## src/rtl/shared_arb_pkg.sv

```systemverilog
// Shared definitions for the shared-register arbiter: FSM encoding,
// default data width and a modulo-increment helper for the round-robin pointer.
package shared_arb_pkg;

  localparam int unsigned DEF_WIDTH = 32;

  typedef enum logic {
    IDLE  = 1'b0,
    GRANT = 1'b1
  } arb_state_e;

  // (idx + 1) mod n, for idx already in 0..n-1
  function automatic int unsigned wrap_inc(input int unsigned idx, input int unsigned n);
    return (idx + 1 >= n) ? 0 : idx + 1;
  endfunction

endpackage

```

## src/rtl/shared_reg_arb_flopenr.sv

```systemverilog
// N-bit register with load enable and asynchronous active-high clear.
module flopenr
  import shared_arb_pkg::*;
#(
  parameter int unsigned N = DEF_WIDTH
) (
  input  logic         clk,
  input  logic         rst,
  input  logic         en_i,
  input  logic [N-1:0] d_i,
  output logic [N-1:0] q_o
);

  logic [N-1:0] data_q;

  always_ff @(posedge clk or posedge rst) begin
    if (rst) begin
      data_q <= '0;
    end else if (en_i) begin
      data_q <= d_i;
    end
  end

  assign q_o = data_q;

endmodule

```

## src/rtl/shared_reg_arb.sv

```systemverilog
// Round-robin arbiter granting exclusive, time-limited write access to one
// shared register among NREQ requesters.
module shared_reg_arb
  import shared_arb_pkg::*;
#(
  parameter int unsigned N        = DEF_WIDTH,
  parameter int unsigned NREQ     = 4,
  parameter int unsigned MAX_HOLD = 8
) (
  input  logic                     clk,
  input  logic                     rst,
  input  logic [NREQ-1:0]          req,
  input  logic [NREQ*N-1:0]        wdata,
  output logic [NREQ-1:0]          gnt,
  output logic [$clog2(NREQ)-1:0]  owner,
  output logic                     busy,
  output logic [N-1:0]             q
);

  localparam int unsigned OW = $clog2(NREQ);
  localparam int unsigned HW = $clog2(MAX_HOLD + 1);

  arb_state_e      state_q;
  logic [NREQ-1:0] gnt_q;
  logic [OW-1:0]   owner_q;
  logic            busy_q;
  logic [OW-1:0]   ptr_q;
  logic [HW-1:0]   hold_q;

  logic            win_found_c;
  logic [OW-1:0]   win_idx_c;
  int              cand;
  logic            req_own_c;
  logic [N-1:0]    owner_wdata_c;
  logic            wr_en_c;
  logic [HW-1:0]   hold_inc_c;
  logic [OW-1:0]   next_ptr_c;
  logic            release_c;

  // Round-robin search: walk from the farthest offset down so the nearest
  // requester at or after ptr is the last (and winning) assignment.
  always_comb begin
    win_found_c = 1'b0;
    win_idx_c   = '0;
    cand        = 0;
    for (int k = int'(NREQ) - 1; k >= 0; k--) begin
      cand = int'(ptr_q) + k;
      if (cand >= int'(NREQ)) begin
        cand = cand - int'(NREQ);
      end
      if (req[OW'(cand)]) begin
        win_found_c = 1'b1;
        win_idx_c   = OW'(cand);
      end
    end
  end

  // Owner's request bit and write data, selected by the registered owner
  always_comb begin
    req_own_c     = 1'b0;
    owner_wdata_c = '0;
    for (int i = 0; i < int'(NREQ); i++) begin
      if (owner_q == OW'(i)) begin
        req_own_c     = req[i];
        owner_wdata_c = wdata[i*N +: N];
      end
    end
  end

  assign wr_en_c    = (state_q == GRANT) && req_own_c;
  assign hold_inc_c = hold_q + HW'(1);
  assign next_ptr_c = OW'(wrap_inc(32'(owner_q), NREQ));
  // Grant ends when the owner lets go or on the write that reaches the limit
  assign release_c  = !req_own_c || (hold_inc_c == HW'(MAX_HOLD));

  always_ff @(posedge clk or posedge rst) begin
    if (rst) begin
      state_q <= IDLE;
      gnt_q   <= '0;
      owner_q <= '0;
      busy_q  <= 1'b0;
      ptr_q   <= '0;
      hold_q  <= '0;
    end else begin
      case (state_q)
        IDLE: begin
          if (win_found_c) begin
            state_q <= GRANT;
            gnt_q   <= NREQ'(1) << win_idx_c;
            owner_q <= win_idx_c;
            busy_q  <= 1'b1;
            hold_q  <= '0;
          end
        end
        GRANT: begin
          if (wr_en_c) begin
            hold_q <= hold_inc_c;
          end
          if (release_c) begin
            state_q <= IDLE;
            gnt_q   <= '0;
            busy_q  <= 1'b0;
            ptr_q   <= next_ptr_c;
          end
        end
        default: begin
          state_q <= IDLE;
          gnt_q   <= '0;
          busy_q  <= 1'b0;
        end
      endcase
    end
  end

  flopenr #(
    .N(N)
  ) u_shared_q (
    .clk (clk),
    .rst (rst),
    .en_i(wr_en_c),
    .d_i (owner_wdata_c),
    .q_o (q)
  );

  assign gnt   = gnt_q;
  assign owner = owner_q;
  assign busy  = busy_q;

endmodule

```

## config.mk

```make
export PLATFORM = ihp-sg13g2
export DESIGN_NAME = shared_reg_arb
export DESIGN_NICKNAME = d
export VERILOG_FILES = /design/src/rtl/shared_arb_pkg.sv /design/src/rtl/shared_reg_arb_flopenr.sv /design/src/rtl/shared_reg_arb.sv
export SDC_FILE = /design/constraint.sdc
export NUM_CORES = 1
export LEC_CHECK = 0
export BUFFER_PORTS_ARGS = -buffer_cell sg13g2_buf_2
export CAP_MARGIN = 20
export CORE_AREA = 20 20 129 132
export CTS_BUF_LIST = sg13g2_buf_8
export CTS_CLUSTER_SIZE = 5
export DETAILED_ROUTE_END_ITERATION = 8
export DIE_AREA = 0 0 149 152
export PLACE_DENSITY = 0.85
export SYNTH_ARGS = -nofsm -noshare
export SYNTH_HDL_FRONTEND = slang
export SYNTH_HIERARCHICAL = 1
export SYNTH_SLANG_ARGS = --single-unit
```

## constraint.sdc

```tcl
create_clock -name clk -period 1.2 [get_ports clk]
set_clock_uncertainty 0.1 [all_clocks]
set_input_delay 0.24 -clock clk [delete_from_list [all_inputs] [get_ports clk]]
set_output_delay 0.24 -clock clk [all_outputs]
set_load 0.05 [all_outputs]
```

==> run summary <==
WORST SETUP PATH
--------------------------------------------------------------------------------------------------------
Critical setup path kind                                                                      reg -> reg
Critical-path top delay cell                                                                sg13g2_mux4_1
Slack of the worst reg-to-reg path                                                               0.03 ns
Worst reg2reg endpoint                                                                      u_shared_q/q_o[2]
Sequence of cells on the critical path                                                      buf_4 -> buf_4 -> mux4_1 -> mux2_1
Worst reg2reg path depth                                                                               4
Most Frequent Cell on Critical Path                                                         sg13g2_buf_4
Delay of the slowest critical-path stage                                                         0.25 ns
Required @ worst endpoint                                                                        1.15 ns
Arrival time of data at the critical path endpoint                                               1.13 ns
Critical R2R Launch                                                                             owner[0]
Kind of capture point of the worst setup path                                                   register
Crit-path max FO                                                                                       8
Critical path launch point type                                                                 register

TIMING
--------------------------------------------------------------------------------------------------------
Slew Limit Fails                                                                                       0
Fin Hold WS                                                                                     0.215 ns
Maximum clock frequency                                                                        0.853 GHz
Final count of negative-setup-slack endpoints                                                          0
Setup repair after global routing missed its margin                                                  yes
Number of max-fanout violations in the final report                                                    0
Slew at the pin closest to its max-slew limit                                                   0.211 ns
Final cycle utilization of the critical path                                                       97.7%
Minimum clock period                                                                             1.17 ns
Max transition margin                                                                              91.6%
Number of failing hold endpoints at the final stage                                                    0

FINISH
--------------------------------------------------------------------------------------------------------
Diode count                                                                                            0
Area growth from synthesis to layout                                                               38.4%
Number of cells in the finished layout apart from fillers                                            396
Post-layout instance area                                                                   0.00690 sq mm
Nets@finish                                                                                          525
Fraction of final layout cells with drive strength greater than 1                                  53.5%

SYNTHESIS
--------------------------------------------------------------------------------------------------------
Dominant synthesized flop cell                                                              sg13g2_dfrbpq_1
Area share of and/or/nand/nor cells after synthesis                                                3.75%
Post-synth top area share                                                                          45.2%
Synthesized-area fraction occupied by xor and xnor cells                                          0.582%
Multiplexer fraction of the synthesized cell area                                                  38.0%
Average footprint of a synthesized cell                                                       26.8 sq um
Count of distinct cell types in the synthesized netlist                                               26
Cell type with the highest aggregate area in the netlist                                    sg13g2_dfrbpq_1
Synthesized net count                                                                                320
Total standard cell area after synthesis                                                    0.00499 sq mm
Cell types with the largest area share after synthesis                                      sg13g2_dfrbpq_1 45%, sg13g2_mux4_1 25%, sg13g2_mux2_1 12%
Post-synthesis compound-gate area fraction                                                         5.97%
Yosys Warn Count                                                                                       4
Top cells by count, synth                                                                   46 x sg13g2_dfrbpq_1, 33 x sg13g2_mux2_1, 33 x sg13g2_mux4_1
Most repeated cell in the gate-level netlist after synthesis                                sg13g2_dfrbpq_1
Flip-flop and latch count after synthesis                                                             46
Combinational family with the most area after synthesis                                     multiplexers
Number of standard cells after synthesis                                                             186
Sequential share of the synthesized area                                                           45.2%

GLOBAL ROUTE
--------------------------------------------------------------------------------------------------------
Initial antenna violation count                                                                        0
Global routing usage on Metal4                                                                        0%
GRT Overall Usage                                                                                  7.76%
Metal3 Track Usage GR                                                                              12.5%
Global routing usage on Metal2                                                                     19.3%
First-pass GRT wire length                                                                     18,900 um
GRT busiest layer                                                                                 Metal2
Via count of the first global-routing pass                                                         2,524
GRT Residual Overflow                                                                                  0
Largest net degree at the start of global routing                                                      9

FLOORPLANNING
--------------------------------------------------------------------------------------------------------
Initial standard-cell utilization of the core                                                      43.4%
Width of the die                                                                                  149 um
Core region area                                                                            0.0115 sq mm
Vertical extent of the die                                                                        152 um
Die area                                                                                    0.0226 sq mm
Number of top-level pins                                                                             173
Number of core rows                                                                                   28
TAP cells                                                                                              0

CLOCK NETWORK
--------------------------------------------------------------------------------------------------------
Post-CTS Hold Fix Bufs                                                                                 0
TritonCTS clock tree                                                                                done
Post-CTS clock slew at the launch and capture registers of the worst setup and hold paths        0.03 ns
Clock Path Buffers                                                                                     2
Sink Count                                                                                            46
Clk Tree Root Cell                                                                          sg13g2_buf_8
Clock latency of the later-clocked register in the worst-skew pair                               0.17 ns
TritonCTS buffer count                                                                                 9
H-tree lvl count                                                                                       3

DETAILED ROUTING
--------------------------------------------------------------------------------------------------------
Detailed-routing iteration count for the pre-antenna-repair pass                                       4
Number of DRC violations after detailed-routing iteration 0                                           98
Detail Route Metal4 WL                                                                             95 um
Routed WL                                                                                      13,100 um
Residual DRC                                                                                           0
Metal2 routed wirelength after detailed routing                                                  7190 um
Routed wire length on Metal3                                                                     5780 um
Detailed-route via count                                                                           2,224
WL/cell                                                                                          33.0 um
Final antenna-violating net count                                                                      0
Detail-routed via count per cell                                                                    5.62

POWER AND IR DROP
--------------------------------------------------------------------------------------------------------
Peak ir drop on the vdd network                                                                  21.6 mV
Leakage                                                                                         0.339 uW
Pwr Density                                                                                 1290 mW/mm^2

PLACED DESIGN
--------------------------------------------------------------------------------------------------------
Final Wtd Congestion                                                                               0.623
Post-place instance area                                                                    0.00662 sq mm
Placed insts                                                                                         379
Count of buffers from port buffering                                                                 172
Half-perimeter wire length after detailed placement                                            11,400 um

MIN PATH
--------------------------------------------------------------------------------------------------------
Min-Delay Path Depth                                                                                   1
Type of the worst min-delay path                                                              reg -> reg
Launch point of the worst hold path                                                         u_shared_q/q_o[20]
End point of the most critical hold path                                                    u_shared_q/q_o[20]

FLOW RUN
--------------------------------------------------------------------------------------------------------
Number of max-cap violations                                                                           0

OUTCOME
--------------------------------------------------------------------------------------------------------
Status                                                                                      finished clean

worst max-delay path, delay by kind of cell, from the launching register on:
family / cells / cell delay (ns)
flops: 1 / 0.23
mux: 2 / 0.38
buf+inv: 2 / 0.34
sequential cells by signal, indices dropped and copies added, names as in the netlist:
name,flops
hold_q,4
busy,1
ptr_q,2
state_q,1
owner,2
gnt,4
u_shared_q/q_o,32
report_power, final:
part	internal (uW)	switching (uW)
sequential	3120	294
combinational	2310	2270
clock	568	376
total	5990	2940
layout by cell type (no fill, tap or decap):
| cell | synthesis | layout |
|---|---|---|
| sg13g2_buf_2 | 4 | 184 |
| sg13g2_dfrbpq_1 | 46 | 44 |
| sg13g2_mux4_1 | 33 | 33 |
| sg13g2_mux2_1 | 33 | 33 |
| sg13g2_inv_1 | 10 | 16 |
| sg13g2_o21ai_1 | 14 | 14 |
| sg13g2_buf_1 | 4 | 13 |
| sg13g2_buf_8 | 1 | 10 |
| sg13g2_a21o_1 | 9 | 9 |
| sg13g2_buf_4 | 0 | 9 |
| sg13g2_nor2_1 | 4 | 3 |
| sg13g2_a21oi_1 | 3 | 3 |
| sg13g2_nor2b_1 | 2 | 2 |
| sg13g2_a221oi_1 | 2 | 2 |
| sg13g2_nand2_1 | 3 | 2 |
| sg13g2_nand3_1 | 2 | 2 |
| sg13g2_nand2_2 | 1 | 2 |
| sg13g2_xor2_1 | 2 | 2 |
| sg13g2_dfrbpq_2 | 0 | 2 |
| sg13g2_mux2_2 | 2 | 2 |
| sg13g2_nor4_1 | 1 | 1 |
| sg13g2_or3_1 | 1 | 1 |
| sg13g2_nand2b_1 | 1 | 1 |
| sg13g2_nor4_2 | 1 | 1 |
| sg13g2_inv_4 | 0 | 1 |
| sg13g2_nor2_2 | 0 | 1 |
| sg13g2_or2_1 | 1 | 1 |
| sg13g2_or4_1 | 1 | 1 |
| sg13g2_nand4_1 | 1 | 1 |
metrics by stage:
step / TNS [ns] / utilization, % / worst slack [ns] / total power, uW
after global routing: -0.00769 / 60.1 / -0.00769 / 9300
after floorplan: -0.726 / - / -0.0242 / 7040
after CTS: 0 / 59.9 / 0.00549 / 8960
after global placement: -0.0253 / 57.7 / -0.00562 / 7890
after detailed placement: -0.831 / 57.7 / -0.0432 / 8000
final: 0 / 60.1 / 0.0272 / 8930
kinds of logic (layout without fill, tap and decap cells):
logic type,count (synthesis),count (layout)
and+or+nand+nor,19,19
muxes,68,68
buffers and inverters,23,233
DFF,46,46
xor gates and xnor gates,2,2
AOI/OAI and AO/OA,28,28
timing repair:
action / CTS / global route
setup buffers: 0 / 1
pin swaps: 0 / 1
gates resized for setup: 1 / 4
endpoints found under the setup margin: 1 / 21
final cells by class:
type	count	area (sq um)
clock buffer	9	212
clock inverter	7	38.1
fill	586	4580
inverter	10	59.9
multi-input combinational	117	2420
sequential	46	2260
timing repair buffer	207	1920
metal layers:
layer | vias to the layer above | share of wire [%]
Metal5 | - | 0
Metal4 | 0 | 0.73
Metal3 | 17 | 44
Metal2 | 994 | 55
Metal1 | 1213 | -
how the worst max path moves through the flow:
stage              start                  to  slack [ns]  cells past startpoint
2_1_floorplan   owner[0]   u_shared_q/q_o[0]       -0.02                      7
3_3_place_gp      req[0]   u_shared_q/q_o[0]      -0.006                      6
3_5_place_dp      req[1]  u_shared_q/q_o[17]       -0.04                      6
4_1_cts        hold_q[1]            ptr_q[0]       0.005                      4
5_1_grt         owner[0]   u_shared_q/q_o[2]      -0.008                      4
6_report        owner[0]   u_shared_q/q_o[2]        0.03                      4
Power figures use the tool's default switching activity.
